===== src/rtl/pipe_ctrl_pkg.sv =====
// Shared types for the pipeline controller: FSM states, drain default and the
// per-stage enable/clear bundle driven onto the pipeline registers.
package pipe_ctrl_pkg;

  typedef enum logic [1:0] {RUN, WAIT_MDU, DRAIN, HALTED} state_t;

  localparam int DRAIN_CYCLES_DEF = 3;

  typedef struct packed {
    logic pc_en;
    logic ifid_en;
    logic ifid_clr;
    logic ifid_bb;
    logic idex_en;
    logic idex_clr;
    logic exmem_en;
    logic memwb_en;
  } ctrl_t;

  localparam ctrl_t CTRL_RUN = '{pc_en: 1'b1, ifid_en: 1'b1, ifid_clr: 1'b0, ifid_bb: 1'b0,
                                 idex_en: 1'b1, idex_clr: 1'b0, exmem_en: 1'b1, memwb_en: 1'b1};
  localparam ctrl_t CTRL_OFF = '0;

  // Freeze PC and IF/ID, inject a bubble into EX; back end keeps draining.
  function automatic ctrl_t hold_front(input ctrl_t c);
    ctrl_t r;
    r          = c;
    r.pc_en    = 1'b0;
    r.ifid_en  = 1'b0;
    r.ifid_bb  = 1'b0;
    r.idex_clr = 1'b1;
    return r;
  endfunction

endpackage


===== src/rtl/pipe_ctrl_hazard_detect.sv =====
// Load-use comparator: a load in EX writes a register the ID instruction reads.
// Purely combinational; register 0 never creates a hazard.
module hazard_detect (
  input  logic [4:0] id_rs,
  input  logic [4:0] id_rt,
  input  logic       id_use_rs,
  input  logic       id_use_rt,
  input  logic       ex_memread,
  input  logic [4:0] ex_rd,
  output logic       lu_stall
);

  assign lu_stall = ex_memread && (ex_rd != 5'd0) &&
                    ((id_use_rs && (id_rs == ex_rd)) || (id_use_rt && (id_rt == ex_rd)));

endmodule


===== src/rtl/pipe_ctrl.sv =====
// Pipeline controller: stage enables/clears for stalls, flushes, MDU waits and
// halt/resume; outputs are combinational from state and ID/EX inputs.
module pipe_ctrl
  import pipe_ctrl_pkg::*;
#(
  parameter int CNT_W        = 32,
  parameter int DRAIN_CYCLES = DRAIN_CYCLES_DEF
) (
  input  logic             clk,
  input  logic             rst,
  input  logic [4:0]       id_rs,
  input  logic [4:0]       id_rt,
  input  logic             id_use_rs,
  input  logic             id_use_rt,
  input  logic             ex_memread,
  input  logic [4:0]       ex_rd,
  input  logic             ex_br_taken,
  input  logic             id_mdu_req,
  input  logic             mdu_done,
  input  logic             id_halt,
  input  logic             resume,
  output logic             pc_en,
  output logic             ifid_en,
  output logic             ifid_clr,
  output logic             ifid_bb,
  output logic             idex_en,
  output logic             idex_clr,
  output logic             exmem_en,
  output logic             memwb_en,
  output logic             mdu_start,
  output logic             halted,
  output logic [CNT_W-1:0] stall_cnt,
  output logic [CNT_W-1:0] flush_cnt
);

  localparam int DW = $clog2(DRAIN_CYCLES + 2);

  state_t        state, state_nxt;
  ctrl_t         ctl;
  logic [DW-1:0] drain_cnt;
  logic          drain_ld;
  logic          stall_ev;
  logic          flush_ev;
  logic          mdu_fin;
  logic          lu_stall;

  hazard_detect u_hazard (
    .id_rs      (id_rs),
    .id_rt      (id_rt),
    .id_use_rs  (id_use_rs),
    .id_use_rt  (id_use_rt),
    .ex_memread (ex_memread),
    .ex_rd      (ex_rd),
    .lu_stall   (lu_stall)
  );

  // mdu_fin masks the still-present mult/div in ID for the cycle it leaves.
  always_comb begin
    ctl       = CTRL_RUN;
    state_nxt = state;
    drain_ld  = 1'b0;
    stall_ev  = 1'b0;
    flush_ev  = 1'b0;
    mdu_start = 1'b0;
    if (!rst) begin
      case (state)
        RUN: begin
          if (ex_br_taken) begin
            ctl.ifid_clr = 1'b1;
            ctl.idex_clr = 1'b1;
            flush_ev     = 1'b1;
          end else if (lu_stall) begin
            ctl      = hold_front(CTRL_RUN);
            stall_ev = 1'b1;
          end else if (id_mdu_req && !mdu_fin) begin
            ctl       = hold_front(CTRL_RUN);
            stall_ev  = 1'b1;
            mdu_start = 1'b1;
            state_nxt = WAIT_MDU;
          end else if (id_halt) begin
            ctl       = hold_front(CTRL_RUN);
            drain_ld  = 1'b1;
            state_nxt = DRAIN;
          end
        end
        WAIT_MDU: begin
          ctl      = hold_front(CTRL_RUN);
          stall_ev = 1'b1;
          if (mdu_done) state_nxt = RUN;
        end
        DRAIN: begin
          ctl = hold_front(CTRL_RUN);
          if (drain_cnt <= DW'(1)) state_nxt = HALTED;
        end
        HALTED: begin
          ctl = CTRL_OFF;
          if (resume) begin
            ctl.pc_en    = 1'b1;
            ctl.ifid_clr = 1'b1;
            state_nxt    = RUN;
          end
        end
        default: state_nxt = RUN;
      endcase
    end
  end

  always_ff @(posedge clk or posedge rst) begin
    if (rst) begin
      state     <= RUN;
      drain_cnt <= '0;
      mdu_fin   <= 1'b0;
      stall_cnt <= '0;
      flush_cnt <= '0;
    end else begin
      state   <= state_nxt;
      mdu_fin <= (state == WAIT_MDU) && mdu_done;
      if (drain_ld)
        drain_cnt <= DW'(DRAIN_CYCLES);
      else if (state == DRAIN)
        drain_cnt <= drain_cnt - DW'(1);
      if (stall_ev) stall_cnt <= stall_cnt + CNT_W'(1);
      if (flush_ev) flush_cnt <= flush_cnt + CNT_W'(1);
    end
  end

  assign {pc_en, ifid_en, ifid_clr, ifid_bb, idex_en, idex_clr, exmem_en, memwb_en} = ctl;
  assign halted = (state == HALTED);

endmodule


===== config.mk =====
export PLATFORM = asap7
export DESIGN_NAME = pipe_ctrl
export DESIGN_NICKNAME = d
export VERILOG_FILES = /design/src/rtl/pipe_ctrl_pkg.sv /design/src/rtl/pipe_ctrl_hazard_detect.sv /design/src/rtl/pipe_ctrl.sv
export SDC_FILE = /design/constraint.sdc
export NUM_CORES = 1
export LEC_CHECK = 0
export ABC_AREA = 1
export BUFFER_PORTS_ARGS = -buffer_cell BUFx4_ASAP7_75t_R
export CAP_MARGIN = 25
export CORE_UTILIZATION = 58
export CORNER = TC
export CTS_CLUSTER_DIAMETER = 10
export DETAILED_ROUTE_END_ITERATION = 10
export GPL_TIMING_DRIVEN = 0
export PLACE_DENSITY_LB_ADDON = 0.08
export RECOVER_POWER = 25
export REMOVE_ABC_BUFFERS = 1
export SETUP_SLACK_MARGIN = 40.0
export SYNTH_ARGS = -nofsm -noshare
export SYNTH_HDL_FRONTEND = slang
export SYNTH_HIERARCHICAL = 1
export SYNTH_MINIMUM_KEEP_SIZE = 0
export SYNTH_SLANG_ARGS = --single-unit

===== constraint.sdc =====
# times in ps, capacitances in fF
create_clock -name clk -period 840 [get_ports clk]
set_input_delay 168 -clock clk [delete_from_list [all_inputs] [get_ports clk]]
set_output_delay 168 -clock clk [all_outputs]
set_load 1 [all_outputs]

Word-level counts from Yosys, hierarchy flattened
Index checks and enable logic that the tools add are counted.
{"block": "word_totals", "regBits": 70, "input_bits": 25, "out_inout_bits": 74, "word_cells": 73}
{"block": "classes", "n_addsub": 3, "n_lt_le_gt_ge": 1, "eq_ne": 11, "muxes": 39, "bitwise_logic": 1, "n_reduce_logical": 13}
{"op": "$add A32 B1 Y32 const B", "n": 2}
{"op": "$mux W8", "n": 4}
{"op": "$pmux W8 S3", "n": 1}
{"op": "$mux W1", "n": 20}
{"op": "$mux W2", "n": 10}
{"op": "$eq A5 B5 Y1", "n": 2}
{"op": "$ne A2 B2 Y1 const B", "n": 5}
{"op": "$pmux W2 S4", "n": 1}
{"op": "$reduce_and A7 Y1", "n": 1}
{"op": "$logic_and A1 B1 Y1", "n": 6}
{"op": "$mux W3", "n": 2}
{"op": "$reduce_bool A5 Y1", "n": 1}
{"op": "$eq A2 B2 Y1 const B", "n": 2}
{"op": "$le A3 B1 Y1 const B", "n": 1}
{"op": "$ne A3 B3 Y1 const B", "n": 1}
{"op": "$sub A3 B1 Y3 const B", "n": 1}
{"op": "$eq A2 B1 Y1 const B", "n": 1}
{"op": "$logic_not A2 Y1", "n": 1}
{"op": "$pmux W1 S2", "n": 1}
{"op": "$reduce_bool A2 Y1", "n": 1}
{"op": "$reduce_or A2 Y1", "n": 1}
{"op": "$logic_not A1 Y1", "n": 1}
{"op": "$logic_or A1 B1 Y1", "n": 1}
{"op": "$not A1 Y1", "n": 1}

Depth between registers and ports, before layout
Gate-level depths: netlist (run 1).
{"block": "logic_depth", "depth_word": 9, "mapped_depth": 11, "depth_no_buf": 10}

Hierarchy
Netlist (run 1), hierarchy kept.
{"module": "pipe_ctrl", "instances": 1, "cells_each": 539, "area_each_um2": 72.156}
{"module": "hazard_detect", "instances": 1, "cells_each": 24, "area_each_um2": 3.091}

Least setup slack after synthesis (run 1)
No wires, ideal clock.
{"block": "synth_path", "path_type": "input -> output", "start": "input rst", "end": "output pc_en", "t_arrival_ps": 424.4, "setup_slack_ps": 247.6, "path_stages": 6, "cell_sequence": "BUFx3 > INVx2 > AND2x2 > INVx1 > AO21x1 > AO21x1"}
{"block": "synth_between", "elab_chain_len": 1}
{"item": "start, declared", "line": "pipe_ctrl.sv:10", "text": "input logic rst,"}
{"item": "$mux W8", "line": "pipe_ctrl.sv:65", "text": "if (!rst) begin"}
{"item": "end, declared", "line": "pipe_ctrl.sv:22", "text": "output logic pc_en,"}
Every way passes these cells.

Worst setup path after layout (run 1)
Same ends and word-level chain as after synthesis.

==> results of run 1 <==
[cell families after synthesis]
logic type / count (synthesis)
AND/OR/NAND/NOR: 297
buffers and inverters: 96
flip-flops: 70
XOR/XNOR: 62
AO/OA/AOI/OAI: 36
other: 2
[stage by stage]
stage | utilization [%] | hold slack (ps) | instances
after global routing | 72.7 | 64.7 | 819
after global placement | 71.2 | 63.5 | 802
after CTS | 73.1 | 63.7 | 819
after floorplan | - | 61.6 | 623
final | 72.7 | 62.8 | 819
after detailed placement | 71.7 | 64.2 | 804
[report_power, final]
group	internal (µW)	leakage (µW)	total, µW	switching, µW
combinational	61.5	0.0544	128	66.0
clock	35.6	0.00206	68.5	33.0
sequential	96.4	0.0120	119	22.3
[registers in the layout, summed over array words and instances, names as in the netlist]
register and flops:
flush_cnt 32, stall_cnt 32, drain_cnt 3, state 2, mdu_fin 1
[cell type report]
| class | instances | area share, % |
|---|---|---|
| multi-input cells | 395 | 47.8 |
| well taps | 82 | 2.62 |
| tie cells | 71 | 3.40 |
| inverters | 87 | 4.24 |
| clock buffers | 15 | 1.85 |
| flip-flops and latches | 70 | 29.1 |
| repair buffers | 99 | 11.0 |
[placed cells by master, fill, tap and decap left out]
cell,instances
AND2x2,22
AND2x4,2
AND3x1,16
AND4x1,2
AO21x1,10
AOI21x1,15
AOI22x1,1
BUFx10,1
BUFx2,5
BUFx4,106
BUFx8,2
DFFASRHQNx1,70
INVx1,83
INVx2,4
NAND2x1,88
NAND2x2,6
NAND3x1,8
NAND3x2,2
NOR2x1,114
NOR2x2,13
NOR3x1,15
NOR3x2,1
OA211x2,1
OA21x2,3
OAI21x1,6
OR2x2,2
OR3x1,6
TIEHIx1,70
TIELOx1,1
XNOR2x2,1
XOR2x1,15
XOR2x2,46
[how the worst max path moves through the flow]
stage	endpoint	slack, ps	cells after the start
detailed placement	pc_en	257	8
global route	pc_en	145	8
global placement	pc_en	182	7
floorplan	pc_en	275	5
CTS	pc_en	256	8
finish	pc_en	162	8
[worst max-delay path, stage by stage]
cell	delay [ps]
BUFx4	29
INVx1	87
BUFx2	91
AND2x2	40
INVx1	14
AO21x1	27
AO21x1	24
BUFx4	26
[layer usage]
layer / track usage, % / vias up
M1: - / 1929
M2: 23.7 / 2694
M7: 0 / -
M5: 3.52 / 0
M6: 0 / 0
M3: 18.0 / 277
M4: 3.57 / 51
==> tab_implementation.tex, run 1 <==
\begin{tabular}{lr}
\hline
Metric & Value \\
\hline
\multicolumn{2}{l}{\textbf{Logic synthesis}} \\
Post-Synthesis Cells & 563 \\
Cell type with the highest aggregate area in the netlist & DFFASRHQNx1 \\
Share of the synthesized area in the top cell type & 35.3\% \\
Share of synthesized cell area in full adder, half adder and majority cells & 0\% \\
Sequential element share of the synthesized area & 35.3\% \\
Number of library cell types mapped by synthesis & 32 \\
Netlist area before placement & 75.2 µm² \\
Register bit total from synthesis & 70 \\
Post-synthesis share of cell area spent on and, or, nand and nor gates & 39.2\% \\
Count leader, synth & NOR2x1 \\
Proportion of register bits with asynchronous set or reset after synthesis & 100\% \\
Main area contributors after synthesis & DFFASRHQNx1, NOR2x1, NAND2x1 \\
Main combinational cell family by area after synthesis & simple AND/OR/NAND/NOR gates \\
Most used standard cells in the synthesized netlist & NOR2x1, NAND2x1, INVx1, DFFASRHQNx1, XOR2x2 \\
Post-synthesis xor/xnor area fraction & 13.5\% \\
Ys flop type & DFFASRHQNx1 \\
Mean instance size in the synthesized netlist & 0.134 µm² \\
Share of the synthesized area in compound gates (AO/OA/AOI/OAI) & 5.17\% \\
Yosys warning total & 33 \\
\multicolumn{2}{l}{\textbf{Detailed routing}} \\
Remaining routing DRC violations & 0 \\
Antenna Violating Nets Remaining & 0 \\
Detailed-route via count & 4951 \\
Sum of routed wire segments on M2 & 562 µm \\
First-iteration detailed-routing DRC count & 72 \\
Routed via count divided by cell count & 6.05 \\
Total length of routed M4 wires & 143 µm \\
Highest routed layer & M5 \\
Final WL & 1.38 mm \\
Drt first pass iters & 5 \\
M3 wire length & 627 µm \\
Routed wire per std cell & 1.68 µm \\
\multicolumn{2}{l}{\textbf{Floorplanning}} \\
Std cell rows & 41 \\
Height of the die & 13.4 µm \\
I/O pin cnt & 99 \\
Die span in x & 13.4 µm \\
Initial standard-cell utilization of the core & 59.9\% \\
Die area & 179 µm² \\
Core region area & 126 µm² \\
\multicolumn{2}{l}{\textbf{CTS}} \\
Clk Latency, worst-skew pair & 63 ps \\
Sink count of the clock tree & 70 \\
Number of buffers created by CTS & 9 \\
Number of setup buffers added after CTS & 0 \\
Buffer levels on the longest clock path & 2 \\
Hold buffers post-CTS & 0 \\
Number of H-tree branching levels & 3 \\
Clock tree from TritonCTS & done \\
Master cell of the clock root buffer & BUFx4 \\
CTS-repair resized insts & 0 \\
Clk pin slew, worst setup/hold paths & 22 ps \\
\multicolumn{2}{l}{\textbf{Placement}} \\
Post-DP HPWL & 1.13 mm \\
Gpl congestion & 0.563 \\
Placed cell areas & 90.0 µm² \\
Pre-CTS worst setup slack & 257 ps \\
Number of port buffers & 97 \\
\multicolumn{2}{l}{\textbf{Timing}} \\
Final Hold Vio Count & 0 \\
RSZ-0062 raised after global routing & false \\
Setup TNS after final layout & 0 ps \\
Final period util & 80.7\% \\
Transition time of the tightest slew-check pin & 193 ps \\
Final worst path period need & 678 ps \\
Setup slack after layout & 162 ps \\
Final-report setup violation count & 0 \\
Highest achievable clock rate & 1.48 GHz \\
Count of final max-slew check failures & 0 \\
Worst slew margin relative to its limit & 39.7\% \\
Skew final & 4.17 ps \\
\multicolumn{2}{l}{\textbf{Worst hold path}} \\
Startpoint of the lowest-slack hold path & stall\_cnt[2]\$\_DFFE\_PP0P\_ \\
Worst hold path type & reg2reg \\
Endpoint of the worst hold-timing path & stall\_cnt[2]\$\_DFFE\_PP0P\_ \\
Worst hold path cell count & 1 \\
\multicolumn{2}{l}{\textbf{Cells and area}} \\
Post-route cell area & 91.2 µm² \\
Share of cells above drive strength 1 & 29.4\% \\
Combined area of the multi-input logic cells & 43.6 µm² \\
Final-layout fill cell count & 727 \\
Post-layout net count & 758 \\
Sequential standard cell area & 26.5 µm² \\
ANT cells & 0 \\
Synth-to-layout area growth & 21.2\% \\
\multicolumn{2}{l}{\textbf{Critical path}} \\
Setup crit end kind & output pin \\
Arrival time of the worst setup path & 510 ps \\
Required time at the worst-slack endpoint & 672 ps \\
Biggest fanout along the worst timing path & 26 \\
Startpoint of the most critical register-to-register path & state[0]\$\_DFFE\_PP0P\_ \\
Start point of the critical path & rst \\
Startpoint types & primary input \\
Reg2Reg Capture Point & stall\_cnt[21]\$\_DFFE\_PP0P\_ \\
Classification of the worst setup path & in2out \\
Slack of the worst reg-to-reg path & 448 ps \\
Depth of the most critical reg-to-reg path & 7 \\
\multicolumn{2}{l}{\textbf{Power}} \\
Maximum vdd ir drop & 1.18 mV \\
P per Cell Area & 3450 nW/µm² \\
LEAKAGE & 0.0685 µW \\
Total Power Consumption & 315 µW \\
\multicolumn{2}{l}{\textbf{Global routing}} \\
Total GRT Usage & 9.84\% \\
Global-route wire length before repair & 2.26 mm \\
Pin count of the biggest net entering global routing & 32 \\
Number of global-route vias before repair & 4717 \\
Grt total ovfl & 0 \\
\multicolumn{2}{l}{\textbf{Job}} \\
Max-capacitance violation count & 0 \\
\multicolumn{2}{l}{\textbf{Run status}} \\
Outcome & complete, no violations \\
\hline
\end{tabular}
Power figures use the tool's default switching activity.
==> run 2: changes to the inputs <==
--- a/config.mk
+++ b/config.mk
@@ -5,10 +5,10 @@
 export SDC_FILE = /design/constraint.sdc
 export NUM_CORES = 1
 export LEC_CHECK = 0
-export ABC_AREA = 1
+export ABC_AREA = 0
 export BUFFER_PORTS_ARGS = -buffer_cell BUFx4_ASAP7_75t_R
 export CAP_MARGIN = 25
-export CORE_UTILIZATION = 58
+export CORE_UTILIZATION = 55
 export CORNER = TC
 export CTS_CLUSTER_DIAMETER = 10
 export DETAILED_ROUTE_END_ITERATION = 10
==> constraint.sdc (replaced) <==
# times in ps, capacitances in fF
create_clock -name clk -period 690 [get_ports clk]
set_input_delay 138 -clock clk [delete_from_list [all_inputs] [get_ports clk]]
set_output_delay 138 -clock clk [all_outputs]
set_load 1 [all_outputs]
==> tab_implementation.tex, run 2 <==
\begin{tabular}{lr}
\hline
Metric & Value \\
\hline
\multicolumn{2}{l}{\textbf{Logic synthesis}} \\
Proportion of register bits with asynchronous set or reset after synthesis & 100\% (unchanged) \\
Main area contributors after synthesis & DFFASRHQNx1, XNOR2x2, OR4x1 \\
Post-synthesis xor/xnor area fraction & 20.1\% (+6.6 points) \\
Post-synthesis share of cell area spent on and, or, nand and nor gates & 22.3\% (-17 points) \\
Ys flop type & DFFASRHQNx1 \\
Register bit total from synthesis & 70 (unchanged) \\
Share of the synthesized area in compound gates (AO/OA/AOI/OAI) & 3.41\% (-1.8 points) \\
Netlist area before placement & 56.4 µm² (-25\%) \\
Share of synthesized cell area in full adder, half adder and majority cells & 0\% (unchanged) \\
Mean instance size in the synthesized netlist & 0.152 µm² (+13\%) \\
Most used standard cells in the synthesized netlist & DFFASRHQNx1, INVx1, XNOR2x2, OR3x1, OR4x1 \\
Main combinational cell family by area after synthesis & simple AND/OR/NAND/NOR gates \\
Post-Synthesis Cells & 372 (-34\%) \\
Share of the synthesized area in the top cell type & 47.0\% (+12 points) \\
Number of library cell types mapped by synthesis & 27 (-16\%) \\
Cell type with the highest aggregate area in the netlist & DFFASRHQNx1 \\
Yosys warning total & 33 (unchanged) \\
Count leader, synth & DFFASRHQNx1 \\
Sequential element share of the synthesized area & 47.0\% (+12 points) \\
\multicolumn{2}{l}{\textbf{Critical path}} \\
Classification of the worst setup path & in2out \\
Depth of the most critical reg-to-reg path & 5 (-2) \\
Required time at the worst-slack endpoint & 552 ps (-120 ps) \\
Startpoint types & primary input \\
Biggest fanout along the worst timing path & 4 (-85\%) \\
Setup crit end kind & output pin \\
Arrival time of the worst setup path & 367 ps (-143 ps) \\
\multicolumn{2}{l}{\textbf{Global routing}} \\
Pin count of the biggest net entering global routing & 30 (-6.3\%) \\
Number of global-route vias before repair & 3742 (-21\%) \\
Total GRT Usage & 9.00\% (-0.83 points) \\
Grt total ovfl & 0 (unchanged) \\
Global-route wire length before repair & 1.76 mm (-22\%) \\
\multicolumn{2}{l}{\textbf{Detailed routing}} \\
Drt first pass iters & 3 (-2) \\
Routed via count divided by cell count & 6.36 (+5.2\%) \\
Detailed-route via count & 3929 (-21\%) \\
Remaining routing DRC violations & 0 (unchanged) \\
Final WL & 1.05 mm (-24\%) \\
First-iteration detailed-routing DRC count & 122 (+69\%) \\
Routed wire per std cell & 1.70 µm (+1.3\%) \\
Antenna Violating Nets Remaining & 0 (unchanged) \\
\multicolumn{2}{l}{\textbf{Timing}} \\
Final Hold Vio Count & 0 (unchanged) \\
Final period util & 73.2\% \\
Final worst path period need & 505 ps \\
Highest achievable clock rate & 1.98 GHz \\
Final-report setup violation count & 0 (unchanged) \\
RSZ-0062 raised after global routing & false \\
Setup TNS after final layout & 0 ps (unchanged) \\
Transition time of the tightest slew-check pin & 157 ps (-36.1 ps) \\
Skew final & 6.96 ps (+2.78 ps) \\
Count of final max-slew check failures & 0 (unchanged) \\
Worst slew margin relative to its limit & 51.0\% (+11 points) \\
\multicolumn{2}{l}{\textbf{CTS}} \\
Buffer levels on the longest clock path & 2 (unchanged) \\
Clk pin slew, worst setup/hold paths & 35 ps (+13 ps) \\
Hold buffers post-CTS & 0 (unchanged) \\
Master cell of the clock root buffer & BUFx2 \\
CTS-repair resized insts & 0 (unchanged) \\
Clk Latency, worst-skew pair & 64 ps (about the same) \\
Sink count of the clock tree & 70 (unchanged) \\
Number of buffers created by CTS & 9 (unchanged) \\
Clock tree from TritonCTS & done \\
Number of setup buffers added after CTS & 0 (unchanged) \\
Number of H-tree branching levels & 3 (unchanged) \\
\multicolumn{2}{l}{\textbf{Power}} \\
P per Cell Area & 4520 nW/µm² (+31\%) \\
Net switching fraction of the power & 34.4\% (-4.1 points) \\
Portion of total power attributed to combinational logic & 36.0\% (-4.5 points) \\
Relative contribution of sequential cells to total power & 41.6\% (+3.9 points) \\
Internal power of the cells & 214 µW (+11\%) \\
Fraction of power consumed by the clock network & 22.3\% (+0.5 points) \\
Maximum vdd ir drop & 1.71 mV (+46\%) \\
LEAKAGE & 0.0556 µW (-19\%) \\
Reported net switching power & 112 µW (-7.4\%) \\
\multicolumn{2}{l}{\textbf{Worst hold path}} \\
Worst hold path type & reg2reg \\
Worst hold path cell count & 2 (+1) \\
\multicolumn{2}{l}{\textbf{Placement}} \\
Number of port buffers & 97 (unchanged) \\
Gpl congestion & 0.556 (-1.2\%) \\
Post-DP HPWL & 816 µm (-28\%) \\
Placed Instances & 603 (-25\%) \\
\multicolumn{2}{l}{\textbf{Floorplanning}} \\
Die span in x & 12.1 µm (-9.4\%) \\
I/O pin cnt & 99 (unchanged) \\
Std cell rows & 37 (-9.8\%) \\
Initial standard-cell utilization of the core & 55.9\% (-4.0 points) \\
Height of the die & 12.1 µm (-9.4\%) \\
Core region area & 101 µm² (-20\%) \\
Die area & 147 µm² (-18\%) \\
\multicolumn{2}{l}{\textbf{Cells and area}} \\
Final core utilization & 71.5\% (-1.1 points) \\
Highest-count cells in the layout ignoring fill and taps & BUFx4, DFFASRHQNx1, TIEHIx1, INVx1, XNOR2x2 \\
Sequential standard cell area & 26.5 µm² (unchanged) \\
Most frequent standard cell in the layout excluding fill and tap cells & BUFx4 \\
Combined area of the multi-input logic cells & 25.9 µm² (-41\%) \\
ANT cells & 0 (unchanged) \\
Synth-to-layout area growth & 27.9\% \\
Post-layout net count & 565 (-25\%) \\
Final-layout fill cell count & 564 (-22\%) \\
Number of standard cells in the layout, taps in and fillers out & 618 (-25\%) \\
Share of cells above drive strength 1 & 37.5\% (+8.1 points) \\
Largest registers in the final layout & flush\_cnt (32), stall\_cnt (32), drain\_cnt (3) \\
\multicolumn{2}{l}{\textbf{Run status}} \\
Outcome & complete, no violations \\
\multicolumn{2}{l}{\textbf{Job}} \\
Max-capacitance violation count & 0 (unchanged) \\
\hline
\end{tabular}
[run 2: final timing paths]
check,startpoint,endpoint,slack (ps)
setup reg to reg,state[1]$_DFFE_PP0P_,flush_cnt[26]$_DFFE_PP0P_,288
setup / recovery,ex_rd[3],idex_clr,185
hold / removal,stall_cnt[31]$_DFFE_PP0P_,stall_cnt[31]$_DFFE_PP0P_,64
max in group asynchronous,rst,flush_cnt[21]$_DFFE_PP0P_,431
min in group asynchronous,rst,drain_cnt[1]$_DFFE_PP0P_,122
hold reg to reg,stall_cnt[31]$_DFFE_PP0P_,stall_cnt[31]$_DFFE_PP0P_,64
[run 2: cells by family (layout without fill, tap and decap cells)]
family / after synthesis / count (layout)
compound gates: 18 / 18
flops: 70 / 70
simple gates: 132 / 132
other cells: 2 / 71
buf+inv: 80 / 183
xor+xnor: 70 / 70
[run 2: power by group through the flow]
stage | logic [µW] | clock network [µW] | registers, µW
4_1_cts | 119 | 74.3 | 136
2_1_floorplan | 79.4 | 0 | 136
6_report | 118 | 72.9 | 136
3_3_place_gp | 117 | 0 | 139
5_1_grt | 124 | 78.7 | 137
3_5_place_dp | 119 | 0 | 139
[run 2: area by class of cell]
class / count / share of cell area (%)
inverters: 69 / 4.18
multi-input cells: 220 / 35.9
tie cells: 71 / 4.30
clock buffers: 13 / 1.78
clock inverters: 2 / 0.242
well taps: 74 / 2.99
flip-flops and latches: 70 / 36.8
repair buffers: 99 / 13.9
[run 2: critical path: stages]
cell,delay [ps]
BUFx4,22
XNOR2x2,34
AND4x1,17
AND3x1,16
OA211x2,36
OR4x1,38
OA211x2,37
BUFx4,28
[run 2: stage by stage]
| stage | worst slack, ps | power, µW | cell area, µm² | hold slack (ps) |
|---|---|---|---|---|
| after global routing | 181 | 340 | 72.2 | 68.1 |
| after floorplan | 106 | 215 | 58.5 | 67.1 |
| after global placement | -18.5 | 255 | 70.6 | 66.0 |
| after CTS | 186 | 329 | 72.7 | 65.1 |
| final | 185 | 326 | 72.2 | 64.1 |
| after detailed placement | 180 | 258 | 71.3 | 66.5 |
[run 2: routing by layer]
metal,track usage [%],routed length (µm),vias to the layer above
M4,4.30,119,55
M1,-,-,1473
M3,17.5,522,237
M7,0,0,-
M2,19.7,376,2164
M5,2.92,35,0
M6,0,0,0
==> run 3: changes to the inputs <==
--- a/config.mk
+++ b/config.mk
@@ -8,7 +8,7 @@
 export ABC_AREA = 0
 export BUFFER_PORTS_ARGS = -buffer_cell BUFx4_ASAP7_75t_R
 export CAP_MARGIN = 25
-export CORE_UTILIZATION = 55
+export CORE_UTILIZATION = 50
 export CORNER = TC
 export CTS_CLUSTER_DIAMETER = 10
 export DETAILED_ROUTE_END_ITERATION = 10
==> constraint.sdc (replaced) <==
# times in ps, capacitances in fF
create_clock -name clk -period 440 [get_ports clk]
set_input_delay 88 -clock clk [delete_from_list [all_inputs] [get_ports clk]]
set_output_delay 88 -clock clk [all_outputs]
set_load 1 [all_outputs]
==> tab_implementation.tex, run 3 (synthesis results as in run 2) <==
\begin{tabular}{lr}
\hline
Metric & Value \\
\hline
\multicolumn{2}{l}{\textbf{Power}} \\
LEAKAGE & 0.0566 µW (+1.9\%) \\
P per Cell Area & 7310 nW/µm² (+62\%) \\
Maximum vdd ir drop & 2.91 mV (+70\%) \\
\multicolumn{2}{l}{\textbf{Worst hold path}} \\
Endpoint of the worst hold-timing path & mdu\_fin\$\_DFF\_PP0\_ \\
Worst hold path type & in2reg \\
Startpoint of the lowest-slack hold path & mdu\_done \\
Worst hold path cell count & 2 (unchanged) \\
\multicolumn{2}{l}{\textbf{Critical path}} \\
Biggest fanout along the worst timing path & 4 (unchanged) \\
Setup crit end kind & output pin \\
Reg2Reg Capture Point & stall\_cnt[22]\$\_DFFE\_PP0P\_ \\
Critical-path cell list & BUFx4, OR5x2, OA211x2, OR4x1, OA211x2, BUFx6f \\
Critical Path Max Stage Delay & 49 ps (+11 ps) \\
Required time at the worst-slack endpoint & 352 ps (-200 ps) \\
Depth of the most critical reg-to-reg path & 5 (unchanged) \\
Arrival time of the worst setup path & 305 ps (-62 ps) \\
Slack of the worst reg-to-reg path & 66 ps (-222 ps) \\
Startpoint of the most critical register-to-register path & stall\_cnt[1]\$\_DFFE\_PP0P\_ \\
Startpoint types & primary input \\
Cell with the most instances on the worst path & OA211x2 \\
Slowest library cell on the worst path & OR5x2 \\
Classification of the worst setup path & in2out \\
\multicolumn{2}{l}{\textbf{Cells and area}} \\
Final-layout fill cell count & 636 (+13\%) \\
Largest registers in the final layout & flush\_cnt (32), stall\_cnt (32), drain\_cnt (3) \\
Post-layout net count & 567 (+0.35\%) \\
Highest-count cells in the layout ignoring fill and taps & BUFx4, DFFASRHQNx1, TIEHIx1, INVx1, XNOR2x2 \\
Share of cells above drive strength 1 & 38.0\% (+0.53 points) \\
Synth-to-layout area growth & 29.4\% \\
Number of standard cells in the layout, taps in and fillers out & 625 (+1.1\%) \\
Most frequent standard cell in the layout excluding fill and tap cells & BUFx4 \\
ANT cells & 0 (unchanged) \\
\multicolumn{2}{l}{\textbf{CTS}} \\
Buffer levels on the longest clock path & 2 (unchanged) \\
Master cell of the clock root buffer & BUFx2 \\
Clk pin slew, worst setup/hold paths & 35 ps (about the same) \\
Clk Latency, worst-skew pair & 65 ps (about the same) \\
Sink count of the clock tree & 70 (unchanged) \\
Clock tree from TritonCTS & done \\
Hold buffers post-CTS & 0 (unchanged) \\
Number of buffers created by CTS & 9 (unchanged) \\
Number of H-tree branching levels & 3 (unchanged) \\
\multicolumn{2}{l}{\textbf{Timing}} \\
Final-report setup violation count & 0 (unchanged) \\
Worst slew margin relative to its limit & 50.6\% (-0.42 points) \\
Highest achievable clock rate & 2.54 GHz \\
Final period util & 89.4\% \\
Setup TNS after final layout & 0 ps (unchanged) \\
Transition time of the tightest slew-check pin & 158 ps (+1.33 ps) \\
Final Hold Vio Count & 0 (unchanged) \\
Count of final max-slew check failures & 0 (unchanged) \\
RSZ-0062 raised after global routing & false \\
Final worst path period need & 393 ps \\
Skew final & 7.24 ps (+0.288 ps) \\
\multicolumn{2}{l}{\textbf{Floorplanning}} \\
Die span in x & 12.6 µm (+4.1\%) \\
Core region area & 111 µm² (+10\%) \\
Initial standard-cell utilization of the core & 50.6\% (-5.3 points) \\
Die area & 159 µm² (+8.3\%) \\
Height of the die & 12.6 µm (+4.1\%) \\
I/O pin cnt & 99 (unchanged) \\
Std cell rows & 39 (+5.4\%) \\
\multicolumn{2}{l}{\textbf{Run status}} \\
Outcome & complete, no violations \\
\multicolumn{2}{l}{\textbf{Detailed routing}} \\
Remaining routing DRC violations & 0 (unchanged) \\
First-iteration detailed-routing DRC count & 92 (-25\%) \\
Detailed-route via count & 3955 (+0.66\%) \\
Final WL & 1.06 mm (+1.0\%) \\
Drt first pass iters & 4 (+1) \\
Routed via count divided by cell count & 6.33 (-0.47\%) \\
Antenna Violating Nets Remaining & 0 (unchanged) \\
Routed wire per std cell & 1.70 µm (about the same) \\
\multicolumn{2}{l}{\textbf{Placement}} \\
Number of port buffers & 97 (unchanged) \\
Gpl congestion & 0.549 (-1.3\%) \\
Post-DP HPWL & 829 µm (+1.6\%) \\
Placed Instances & 607 (+0.66\%) \\
\multicolumn{2}{l}{\textbf{Global routing}} \\
Pin count of the biggest net entering global routing & 30 (unchanged) \\
Number of global-route vias before repair & 3777 (+0.94\%) \\
Grt total ovfl & 0 (unchanged) \\
Total GRT Usage & 8.25\% (-0.75 points) \\
Global-route wire length before repair & 1.75 mm (-0.63\%) \\
\multicolumn{2}{l}{\textbf{Job}} \\
Max-capacitance violation count & 0 (unchanged) \\
\hline
\end{tabular}
run 3: cell types whose count changed in the layout (fill, tap and decap cells not counted):
| cell | change |
|---|---|
| BUFx8 | +1 |
| INVx4 | -1 |
| INVx2 | +1 |
| BUFx4f | +13 |
| BUFx10 | +1 |
| INVx1 | -1 |
| BUFx6f | +1 |
| BUFx3 | +2 |
| BUFx4 | -14 |
run 3: worst max path at each step:
stage	startpoint	endpoint	cells after the start
floorplan	rst	mdu_start	3
global placement	rst	mdu_start	5
detailed placement	ex_rd[3]	stall_cnt[22]$_DFFE_PP0P_	10
CTS	ex_rd[3]	pc_en	9
global route	ex_rd[2]	idex_clr	8
finish	ex_rd[1]	idex_clr	6
run 3: layer usage:
metal / vias up / GRT usage (%) / wire (µm)
M1: 1478 / - / -
M2: 2163 / 17.7 / 383
M3: 257 / 15.9 / 512
M4: 57 / 4.19 / 134
M5: 0 / 2.96 / 34
M6: 0 / 0 / 0
M7: - / 0 / 0
run 3: worst max-delay path: cells and delay by family:
family | cells | cell delay (ps)
and+or+nand+nor | 2 | 87
AOI/OAI and AO/OA | 2 | 85
buffers and inverters | 2 | 44
run 3: stage by stage:
stage          area (µm²)  hold WS [ps]  total power (µW)  utilization (%)  worst slack [ps]
2_1_floorplan        58.5          67.1               337                -             -44.1
3_3_place_gp         70.7          65.9               401             63.4              -173
3_5_place_dp         71.4          66.3               405             64.0             -21.1
4_1_cts              73.3          41.4               538             65.8              41.1
5_1_grt              73.0          38.5               554             65.5              41.3
6_report             73.0          43.8               534             65.5              46.9
run 3: repair_timing:
item	in CTS	in global routing
setup endpoints to repair	3	3
setup buffers	2	0
gates resized for setup	1	15
pin swaps	2	16
run 3: final cells by class:
type	count	area (µm²)	share of cell area, %
Sequential cell	70	26.5	36.3
Clock buffer	15	1.66	2.28
Clock inverter	1	0.0875	0.120
Timing Repair Buffer	101	10.4	14.3
Inverter	69	3.03	4.15
Tap cell	78	2.27	3.12
Tie cell	71	3.11	4.25
Multi-Input combinational cell	220	25.9	35.5
run 3: report_power, final:
part           switching [µW]  leakage, µW  internal, µW
Clock                    65.4      0.00211          65.3
Combinational            84.1       0.0431           113
Sequential               29.2       0.0114           177
Total                     179       0.0566           355
